File: config.mk
export PLATFORM = ihp-sg13g2
export DESIGN_NAME = lfsr_galois_gen
export DESIGN_NICKNAME = d
export VERILOG_FILES = /design/src/rtl/lfsr_galois_gen.sv
export SDC_FILE = /design/constraint.sdc
export NUM_CORES = 1
export LEC_CHECK = 0
export ABC_AREA = 1
export BUFFER_PORTS_ARGS = -buffer_cell sg13g2_buf_2
export CAP_MARGIN = 25
export CORE_MARGIN = 22
export CORE_UTILIZATION = 50
export CTS_CLUSTER_SIZE = 8
export DETAILED_ROUTE_END_ITERATION = 12
export HOLD_SLACK_MARGIN = 0.12
export PLACE_DENSITY = 0.74
export RECOVER_POWER = 25
export SYNTH_ARGS = -nofsm -noshare
export SYNTH_HDL_FRONTEND = slang
export SYNTH_SLANG_ARGS = --single-unit
File: constraint.sdc
create_clock -name clk -period 1.18 [get_ports clk]
set_input_delay 0.118 -clock clk [delete_from_list [all_inputs] [get_ports clk]]
set_output_delay 0.118 -clock clk [all_outputs]
set_load 0.01 [all_outputs]
File: src/rtl/lfsr_galois_gen.sv
// lfsr_galois_gen: parametrised Galois LFSR word source with a valid/ready
// output handshake, run-time seed load, period-wrap pulse and all-zero
// lockup flag.
// Optional feature macro: LFSR_LOCKUP_RECOVER_EN. When it is defined, an
// all-zero state is replaced on the following edge by seed_q, or by SEED if
// seed_q is zero.
module lfsr_galois_gen #(
    parameter int               WIDTH = 32,
    parameter logic [WIDTH-1:0] TAPS  = 32'h8020_0003,
    parameter logic [WIDTH-1:0] SEED  = 32'h1,
    parameter int               STEPS = 1
) (
    input  logic             clk,
    input  logic             reset_n,
    input  logic             load,
    input  logic [WIDTH-1:0] load_value,
    input  logic             out_ready,
    output logic             out_valid,
    output logic [WIDTH-1:0] q,
    output logic             wrap,
    output logic             lockup
);

    // RUN: q holds a consumable word. LOAD: the cycle after a load, when q
    // has just been replaced and is not yet offered to the consumer.
    typedef enum logic {RUN, LOAD} state_t;

    state_t           state_q, state_d;
    logic [WIDTH-1:0] q_q, q_d;
    logic [WIDTH-1:0] seed_q, seed_d;
    logic             wrap_q, wrap_d;
    logic             lockup_q, lockup_d;
    logic [WIDTH-1:0] step_val;
    logic             adv;

    // STEPS single-bit Galois shifts chained in one cycle
    always_comb begin
        step_val = q_q;
        for (int i = 0; i < STEPS; i++) begin
            step_val = (step_val >> 1) ^ (step_val[0] ? TAPS : '0);
        end
    end

    assign adv = (state_q == RUN) & out_ready & ~load;

    // Next-state selection: load wins, then lockup recovery (optional), then advance
    always_comb begin
        q_d     = q_q;
        seed_d  = seed_q;
        state_d = RUN;
        wrap_d  = 1'b0;
        if (load) begin
            q_d     = load_value;
            seed_d  = load_value;
            state_d = LOAD;
        end
`ifdef LFSR_LOCKUP_RECOVER_EN
        // A zero state is only reachable by loading zero, so this fires from
        // LOAD. RUN, and therefore out_valid, returns together with the
        // recovered state.
        else if (q_q == '0) begin
            q_d = (seed_q != '0) ? seed_q : SEED;
        end
`endif
        else if (adv) begin
            q_d    = step_val;
            wrap_d = (step_val == seed_q);
        end
        lockup_d = (q_d == '0);
    end

    // State registers with asynchronous active-low reset
    always_ff @(posedge clk or negedge reset_n) begin
        if (!reset_n) begin
            state_q  <= RUN;
            q_q      <= SEED;
            seed_q   <= SEED;
            wrap_q   <= 1'b0;
            lockup_q <= 1'b0;
        end else begin
            state_q  <= state_d;
            q_q      <= q_d;
            seed_q   <= seed_d;
            wrap_q   <= wrap_d;
            lockup_q <= lockup_d;
        end
    end

    assign out_valid = (state_q == RUN);
    assign q         = q_q;
    assign wrap      = wrap_q;
    assign lockup    = lockup_q;

endmodule

== After elaboration in Yosys (flattened, before gate mapping) ==
Cells that the tools add are included.

* Register bits: 67
* Word-level logic and storage cells: 18

* Bitwise operators: 5
* Multiplexer cells: 6
* Equality and inequality tests: 1
* Reduce and logical (&&, ||, !) cells: 1

{| class="wikitable"
|+ Operator list
! cell !! count
|-
| 2-to-1 mux 32 bit || 3
|-
| equality test 32 bit || 1
|-
| zero test 32 bit || 1
|-
| XOR 31 x 32 -> 32 bit || 1
|-
| 2-to-1 mux 1 bit || 3
|-
| bitwise AND 1 bit || 2
|-
| NOT 1 bit || 2
|}

== Depth between registers and ports, before layout ==
Gate-level depths: netlist of run 1.

* Depth in word-level cells: 6
* Mapped depth: 11
* Gate-level depth less buffers: 11

== Least setup slack after synthesis of run 1 ==
OpenSTA, ideal clock, no wires.

* Path kind: register to register
* Start point: reg state_q
* End point: reg lockup_q, in the netlist lockup
* Required time: 1.062 ns
* Setup slack: 0.225 ns
* Library setup time: 0.118 ns
* Stages on the path, launching flop included: 11
* Arrival time: 0.837 ns
* Buffers on the path: 1
* Period minus slack after synthesis: 0.955 ns
* Cell sequence: dfrbpq_1 -> nor2_2 -> buf_8 -> nand2_2 -> nand3_1 -> nand2_2 -> nor2_2 -> nand2_2 -> nor2_2 -> nand2_2 -> nor2_2

* Longest elaborated chain between the ends: 6

{| class="wikitable"
|+ Ends and longest elaborated chain
! element !! line !! RTL
|-
| from (decl) || 28 || <nowiki>state_t state_q, state_d;</nowiki>
|-
| from (signal assigned) || 81 || <nowiki>state_q <= state_d;</nowiki>
|-
| NOT 1 bit || 44 || <nowiki>assign adv = (state_q == RUN) & out_ready & ~load;</nowiki>
|-
| bitwise AND 1 bit (2 in a row) || 44 ||
|-
| 2-to-1 mux 32 bit || 65 || <nowiki>else if (adv) begin</nowiki>
|-
| 2-to-1 mux 32 bit || 52 || <nowiki>if (load) begin</nowiki>
|-
| named net q_d[31] || 29 || <nowiki>logic [WIDTH-1:0] q_q, q_d;</nowiki>
|-
| zero test 32 bit || 69 || <nowiki>lockup_d = (q_d == '0);</nowiki>
|-
| named net lockup_d || 32 || <nowiki>logic lockup_q, lockup_d;</nowiki>
|-
| to (signal assigned) || 85 || <nowiki>lockup_q <= lockup_d;</nowiki>
|-
| to (decl) || 32 ||
|}

The timed path passes the listed nets, and every way through them passes these cells.
A chain may end at the register's enable or synchronous reset.

== Worst setup path after layout of run 1 ==
* Start point: in load_value[30]
* End point: reg lockup_q, in the netlist lockup

* Longest elaborated chain between the ends: 2

{| class="wikitable"
|+ Ends and longest elaborated chain
! element !! line !! RTL
|-
| from (decl) || 16 || <nowiki>input logic [WIDTH-1:0] load_value,</nowiki>
|-
| 2-to-1 mux 32 bit || 52 ||
|-
| named net q_d[30] || 29 ||
|-
| zero test 32 bit || 69 ||
|-
| named net lockup_d || 32 ||
|}

The timed path passes the listed nets, and every way through them passes these cells.

==> results.toml, run 1 <==
[placement]
port_buffers = 70
dp.cells = 535
placed_cell_area_um2 = 7420
routabilityCongestion = 0.518
hpwl_mm = 11.6
dp_slack_ps = 30.2

[synthesis]
yosys-top-cells-area = "dfrbpq_1 (50%), nand2_1 (11%), nand2_2 (7.9%), inv_1 (5.3%), nand3_1 (4.5%)"
ys_ff_latch = 67
yosys.area.top_type = "dfrbpq_1"
syn_inst = 429
yosysSeqAreaShare_pct = 50.4
synth_top_area_share_pct = 50.4
ys_warn_count = 1
synth.avg_cell_area_um2 = 15.2
synth_cell_types = 25
synth_fp_nets = 465
synthesis.area_um2 = 6510

[worst_setup_path]
crit_family = "buffers and inverters"
slowest_delay_ps = 400
r2r_setup_slack_ps = 70
arrival_ps = 1360
crit_chain = "dlygate4sd3_1 > buf_2 > nand2_1 > dlygate4sd3_1 > nand2_2 > nor2_1 > nand2_1 > nor2_2 > nand2_2 > nor2_2"
critPathLaunchType = "input pin"
crit_type = "in2reg"
end_kind = "flop"
critPathMaxFanout = 2
path_buf_inv = 3
cp.required_ps = 1400
crit_path_top_delay_cell = "dlygate4sd3_1"

[cts]
htreeDepth = 4
clkLatencyLatePin_ps = 330
cts_buffers = 17
clockBufferDepth = 2
clk_pin_slew_ps = 30
cts_tree = "built"
clock-sinks = 67
cts-root-buf = "buf_4"

[grt]
antenna_found_initial = 0
grt_pass1_vias = 3465
overflow = 0
grt_max_degree = 17
grt_pass1_wl_mm = 22.7
grt_use_total_pct = 8.29

[floorplan]
die_height_um = 158
pin_count = 71
coreArea_um2 = 12900
start_util_pct = 50.5
taps = 0
rows = 30
die_area_um2 = 25000
die_x_um = 158

[finish]
fillers = 637
final_util_pct = 66.1
insertedDiodeCount = 0
drive_gt1_share_pct = 29.2
final_cells = 603
layout_commonest_cell = "nand2_1"
layout.nets = 628
multi_input_area_um2 = 2660
final_cell_mix = "nand2_1 (96), buf_2 (77), inv_1 (76)"
synthToLayoutAreaGrowth_pct = 31.1
seqCellArea_um2 = 3280
final_cell_area_um2 = 8530

[drt]
vias = 3326
dr_wl_metal4_um = 598
ant_nets = 0
metal2_length_mm = 7.60
dr.pass1.iters = 4
vias_per_cell = 5.52
post-route-drc-count = 0
wl_metal3_mm = 6.54
wire_per_inst_um = 24.5
wl_mm = 14.7
dr.first_iter.drc_count = 233

[sta]
finalSetupViolations = 0
fmax_mhz = 878
tightest_slew_ps = 272
drv_fanout = 1
skew_ps = 5.18
tns_ps = 0
rsz0062_at_grt = "no"
slew_headroom_pct = 89.1
holdWs_ps = 154
period_share_pct = 96.5
final-hold-violation-count = 0
min_period_ps = 1140
slew_viol_final = 0
setup_slack_ps = 40.7

[min_path]
worstHoldPathType = "in2reg"

[power]
internal_power_mw = 4.72
power_switching_mw = 1.25
seqPwrFrac_pct = 56.6
finalPower_mw = 5.96
switching_share_pct = 20.9
pwr-share-clk_pct = 29.0
p_leak_nw = 337
ir_worst_vdd_mv = 8.70
p_per_area_nw_per_um2 = 699
pwr-share-comb_pct = 14.4

[run]
max_cap_viol_count = 0

[outcome]
outcome = "finished with violations"
violations = "fanout limit"
==> per-layer routing <==
metal   part of all wire (%)  vias to the layer above  track usage (%)
Metal2                    52                     1517             20.3
Metal4                   4.1                        0            0.245
Metal5                     0                        -                0
Metal3                    44                       77             13.4
Metal1                     -                     1732                -
==> worst register-to-register path, stage by stage, from the launching register on <==
cell and delay (ps):
dfrbpq_2 190, inv_2 50, nand2_2 160, buf_8 140
a21oi_2 70, a21oi_2 80, nor2_1 70, nand2_1 80
nor2_2 70, nand2_2 50, nor2_2 40
==> cell families (layout without fill, tap and decap cells) <==
group	count (synthesis)	after routing	synth area share, %
DFF	67	67	50.4
AOI/OAI and AO/OA	49	49	7.41
buffers and inverters	81	255	8.87
and+or+nand+nor	211	211	28.6
xor gates and xnor gates	21	21	4.68
==> timing repair <==
item,CTS,global route
setup buffers,0,2
setup endpoints to repair,0,1
resized for setup,0,13
hold buffers,36,0
hold endpoints to repair,70,0
==> flip-flops by register name, summed over array words and instances, names as in the netlist <==
register  cells
lockup        1
wrap          1
state_q       1
seed_q       32
q            32
==> final timing paths <==
check	end	cells past startpoint	startpoint
min reg2reg	seed_q[29]	2	seed_q[29]
max reg2reg	lockup	10	state_q
max	lockup	10	load_value[30]
min in group asynchronous	q[26]	2	reset_n
min	q[3]	5	out_ready
max in group asynchronous	seed_q[1]	4	reset_n
==> power groups by stage <==
| stage | clock, mW | sequential (mW) | combinational [mW] |
|---|---|---|---|
| global placement | 0 | 3.40 | 0.758 |
| global route | 1.87 | 3.39 | 0.944 |
| detailed placement | 0 | 3.40 | 0.773 |
| CTS | 1.75 | 3.38 | 0.851 |
| finish | 1.73 | 3.38 | 0.859 |
| floorplan | 0 | 3.39 | 0.441 |
==> cells in the mapped netlist, drive strengths merged <==
| cell type | instances |
|---|---|
| a22oi | 10 |
| nand2 | 143 |
| inv | 65 |
| a21oi | 4 |
| o21ai | 31 |
| and2 | 1 |
| nor2 | 28 |
| nor4 | 3 |
| a221oi | 3 |
| buf | 16 |
| nand3 | 32 |
| xor2 | 16 |
| nand2b | 3 |
| a21o | 1 |
| dfrbpq | 67 |
| nand4 | 1 |
| xnor2 | 5 |
==> final cells by class <==
cell class,instances,area share (%)
flip-flops and latches,67,38.5
multi-input cells,281,31.2
repair buffers,160,20.7
clock buffers,17,4.59
inverters,65,4.23
clock inverters,13,0.829
Note: power is estimated with default switching activity, not from simulation.
==> inputs of run 2 (changes only) <==
Settings changed: ABC_AREA 1 to 0, PLACE_DENSITY 0.74 to 0.75.
==> results.toml, run 2 <==
[sta]
period_share_pct = 115
slew_headroom_pct = 90.3
final-hold-violation-count = 0
slew_viol_final = 0
skew_ps = 3.31
finalSetupViolations = 1
tns_ps = -179
min_period_ps = 1360
fmax_mhz = 736
tightest_slew_ps = 244
rsz0062_at_grt = "yes"
setup_slack_ps = -179
drv_fanout = 1

[grt]
antenna_found_initial = 0
overflow = 0
grt_pass1_vias = 2838
grt_pass1_wl_mm = 19.8
grt_use_total_pct = 7.64
grt_max_degree = 17

[cts]
cts_buffers = 17
clkLatencyLatePin_ps = 340
cts_tree = "built"
clk_pin_slew_ps = 30
cts-root-buf = "buf_4"
clockBufferDepth = 2
htreeDepth = 4
clock-sinks = 67

[floorplan]
rows = 28
die_area_um2 = 23800
die_x_um = 154
die_height_um = 154
coreArea_um2 = 11600
pin_count = 71
taps = 0
start_util_pct = 52.2

[worst_setup_path]
cp.required_ps = 1390
critPathMaxFanout = 6
end_kind = "flop"
crit_type = "reg2reg"
critPathLaunchType = "flop"
arrival_ps = 1570

[finish]
synthToLayoutAreaGrowth_pct = 34.5
fillers = 518
drive_gt1_share_pct = 21.7
final_cell_area_um2 = 8170
final_util_pct = 70.2
layout_commonest_cell = "mux2_1"
insertedDiodeCount = 0
final_cell_mix = "mux2_1 (82), dfrbpq_1 (67), buf_1 (64), buf_2 (64), dlygate4sd3_1 (35)"
layout.nets = 471

[synthesis]
synthTopCellsByCount = "mux2_1 (82), dfrbpq_1 (67), xor2_1 (28)"
synth.most_common_cell = "mux2_1"
syn_inst = 260
synth_cell_types = 30
synthesis.area_um2 = 6080
ys_warn_count = 1
synth_top_area_share_pct = 54.0
ys.flop_type = "dfrbpq_1"
yosys-top-cells-area = "dfrbpq_1 (54%), mux2_1 (24%), xor2_1 (6.7%), nor4_1 (1.8%), xnor2_1 (1.7%)"
ys_ff_latch = 67
yosysSeqAreaShare_pct = 54.0
synth_fp_nets = 296
yosys.area.top_type = "dfrbpq_1"
synth.avg_cell_area_um2 = 23.4

[placement]
port_buffers = 70
hpwl_mm = 9.91
dp_slack_ps = -187
routabilityCongestion = 0.515
placed_cell_area_um2 = 7170

[drt]
dr.pass1.iters = 4
vias_per_cell = 5.80
wire_per_inst_um = 28.9
vias = 2589
wl_mm = 12.9
post-route-drc-count = 0
ant_nets = 0
dr.first_iter.drc_count = 102

[power]
p_per_area_nw_per_um2 = 741
ir_worst_vdd_mv = 4.76
p_leak_nw = 284

[outcome]
violations = "fanout limit, setup timing"
outcome = "finished with violations"

[min_path]
worstHoldPathType = "in2reg"

[run]
max_cap_viol_count = 0
## run 2: cell count changes after synthesis, sizes merged, moves of 3 or more
| cell | delta |
|---|---|
| o21ai | -25 |
| buf | -3 |
| nand3 | -30 |
| a22oi | -9 |
| nand2 | -140 |
| nor4 | +10 |
| mux2 | +82 |
| xor2 | +12 |
| nor3 | +3 |
| nor2 | -21 |
| inv | -57 |
## run 2: cells by family after synthesis
kind of cell / count (synthesis) / share of synthesized area, %
multiplexers: 82 / 24.5
buffers and inverters: 21 / 3.58
XOR/XNOR: 35 / 8.36
flip-flops: 67 / 54.0
AO/OA/AOI/OAI: 10 / 1.61
AND/OR/NAND/NOR: 45 / 7.94
## run 2: through the flow
step | power [mW] | hold slack [ps] | cells
2_1_floorplan | 3.91 | 150 | 260
3_3_place_gp | 4.29 | 289 | 375
3_5_place_dp | 4.30 | 294 | 375
4_1_cts | 6.08 | 163 | 445
5_1_grt | 6.25 | 213 | 446
6_report | 6.06 | 216 | 446
## run 2: worst paths after layout
check                           start         end  slack [ps]  depth (start not counted)
hold / removal                   load  seed_q[21]         220                          3
setup / recovery              state_q      lockup        -180                          7
hold reg to reg            seed_q[31]  seed_q[31]         310                          2
max in group asynchronous     reset_n        q[2]         200                          4
setup reg to reg              state_q      lockup        -180                          7
min in group asynchronous     reset_n  seed_q[27]         420                          2
## run 2: what timing repair did
item,CTS,global route
setup endpoints to repair,2,2
hold endpoints to repair,72,0
resized for setup,4,2
pin swaps,4,2
setup buffers,5,1
hold buffers,35,0
## run 2: routing by layer
layer | wire length, µm | global-route usage (%) | vias up | part of all wire, %
Metal1 | - | - | 1329 | -
Metal2 | 7100 | 19.3 | 1221 | 55
Metal3 | 5570 | 12.1 | 39 | 43
Metal4 | 235 | 0 | 0 | 1.8
Metal5 | 0 | 0 | - | 0
## run 2: layout make-up
type / instances / area (µm²) / area share, %
flip-flops and latches: 67 / 3280 / 40.2
multi-input cells: 172 / 2630 / 32.2
repair buffers: 169 / 1750 / 21.4
clock buffers: 17 / 392 / 4.80
clock inverters: 13 / 70.8 / 0.866
inverters: 8 / 43.5 / 0.533
## run 2: power by group
part / switching [mW] / internal, mW / total (mW)
registers: 0.151 / 3.29 / 3.44
clock network: 0.657 / 1.05 / 1.71
logic: 0.381 / 0.519 / 0.901
total: 1.19 / 4.87 / 6.06
## run 2: worst max-delay path, cell delays in order, from the launching register on
cell and delay, ps:
dfrbpq_1 180, nand2b_2 140, buf_4 150, mux2_1 160
mux2_1 140, nor4_2 170, nand4_1 180, nor3_2 110
==> inputs of run 3 (changes only) <==
==> constraint.sdc (replaced) <==
create_clock -name clk -period 1.18 [get_ports clk]
set_input_delay 0.236 -clock clk [delete_from_list [all_inputs] [get_ports clk]]
set_output_delay 0.236 -clock clk [all_outputs]
set_load 0.01 [all_outputs]
==> results.toml, run 3 (same netlist as run 2, synthesis figures left out) <==
[drt]
vias = 2540
vias_per_cell = 5.79
ant_nets = 0
wl_mm = 12.9
post-route-drc-count = 0
dr.first_iter.drc_count = 108
wire_per_inst_um = 29.5
dr.pass1.iters = 4

[power]
pwr-share-comb_pct = 14.7
ir_worst_vdd_mv = 12.7
p_leak_nw = 290
power_switching_mw = 1.19
pwr-share-clk_pct = 28.3
seqPwrFrac_pct = 56.9
switching_share_pct = 19.6
p_per_area_nw_per_um2 = 748
internal_power_mw = 4.86

[sta]
slew_viol_final = 0
drv_fanout = 1
tightest_slew_ps = 244
tns_ps = -163
period_share_pct = 114
min_period_ps = 1340
finalSetupViolations = 1
final-hold-violation-count = 0
rsz0062_at_grt = "yes"
fmax_mhz = 744
setup_slack_ps = -163
skew_ps = 4.42
slew_headroom_pct = 90.3

[cts]
cts_buffers = 17
clk_pin_slew_ps = 30
cts_tree = "built"
clkLatencyLatePin_ps = 340
cts-root-buf = "buf_4"
clock-sinks = 67
htreeDepth = 4
clockBufferDepth = 2

[grt]
metal2_usage_pct = 20.8
grt_use_metal3_pct = 11.1
overflow = 0
antenna_found_initial = 0
top_usage_layer = "Metal2"
use_metal4_pct = 0
grt_pass1_wl_mm = 19.7
grt_max_degree = 17
grt_use_total_pct = 7.68
grt_pass1_vias = 2761

[worst_setup_path]
end_kind = "flop"
reg2reg_depth = 8
r2r_start = "state_q"
r2r_setup_slack_ps = -160
critPathLaunchType = "flop"
critPathMaxFanout = 8
cp.required_ps = 1390
crit_type = "reg2reg"
crit_start = "state_q"
worstReg2RegEnd = "lockup"
arrival_ps = 1550

[outcome]
outcome = "finished with violations"
violations = "fanout limit, setup timing"

[run]
max_cap_viol_count = 0

[min_path]
holdPathEnd = "q[0]"
min_path_cells = 4
min_from = "load_value[0]"
worstHoldPathType = "in2reg"

[floorplan]
die_height_um = 154
start_util_pct = 52.2
coreArea_um2 = 11600
pin_count = 71
die_x_um = 154
die_area_um2 = 23800
taps = 0
rows = 28

[finish]
layout_commonest_cell = "mux2_1"
synthToLayoutAreaGrowth_pct = 33.2
final_util_pct = 69.6
drive_gt1_share_pct = 21.9
final_cell_mix = "mux2_1 (82), dfrbpq_1 (67), buf_2 (65)"
fillers = 506
insertedDiodeCount = 0
layout.nets = 464
final_cell_area_um2 = 8090
final_cells = 439

[placement]
routabilityCongestion = 0.510
dp.cells = 375
port_buffers = 70
hpwl_mm = 9.82
placed_cell_area_um2 = 7160
[run 3: changes by cell type in the layout (fill, tap and decap cells not counted)]
cell and change:
buf_1 -5, nor4_1 +2, buf_8 +2, nor4_2 -2, buf_4 -2, buf_2 +1
dlygate4sd3_1 -3
[run 3: cell type report]
cell class | count | area (µm²) | area share [%]
Clock buffer | 17 | 392 | 4.84
Clock inverter | 13 | 70.8 | 0.874
Inverter | 8 | 43.5 | 0.538
Multi-Input combinational cell | 172 | 2610 | 32.2
Sequential cell | 67 | 3280 | 40.6
Timing Repair Buffer | 162 | 1690 | 20.9
[run 3: power by group through the flow]
stage          combinational [mW]  sequential, mW  clock, mW
2_1_floorplan               0.466            3.45          0
3_3_place_gp                0.820            3.47          0
3_5_place_dp                0.830            3.47          0
4_1_cts                     0.917            3.45       1.74
5_1_grt                     0.965            3.47       1.82
6_report                    0.893            3.45       1.72
[run 3: metrics by stage]
step | setup WS, ps | hold WS (ps) | power (mW)
final | -163 | 190 | 6.05
after global routing | -231 | 196 | 6.25
after CTS | -159 | 123 | 6.10
after detailed placement | -293 | 298 | 4.30
after global placement | -284 | 288 | 4.29
after floorplan | 3.97 | 268 | 3.92
[run 3: how the worst max path moves through the flow]
| stage | endpoint | slack [ps] | cells after the start |
|---|---|---|---|
| 4_1_cts | lockup | -160 | 8 |
| 5_1_grt | lockup | -230 | 8 |
| 6_report | lockup | -160 | 8 |
| 2_1_floorplan | lockup | 4 | 8 |
| 3_5_place_dp | lockup | -290 | 8 |
| 3_3_place_gp | lockup | -280 | 8 |
[run 3: routing by layer]
metal / up-vias / wire length, µm
Metal5: - / 0
Metal4: 0 / 188
Metal3: 43 / 5220
Metal2: 1172 / 7530
Metal1: 1325 / -
[run 3: critical path, cell delays in order, from the launching register on]
cell and delay [ps]:
dfrbpq_1 180, nand2b_2 90, buf_8 90, buf_2 90, mux2_1 160, o21ai_1 170, and4_1 190, nand4_1 160
nor3_2 80
[run 3: repair_timing]
action | CTS | global route
endpoints found under the setup margin | 1 | 2
gates resized for setup | 4 | 3
hold buffers | 31 | 1
endpoints found under the hold margin | 39 | 1
pin swaps | 2 | 6
setup buffers | 1 | 1
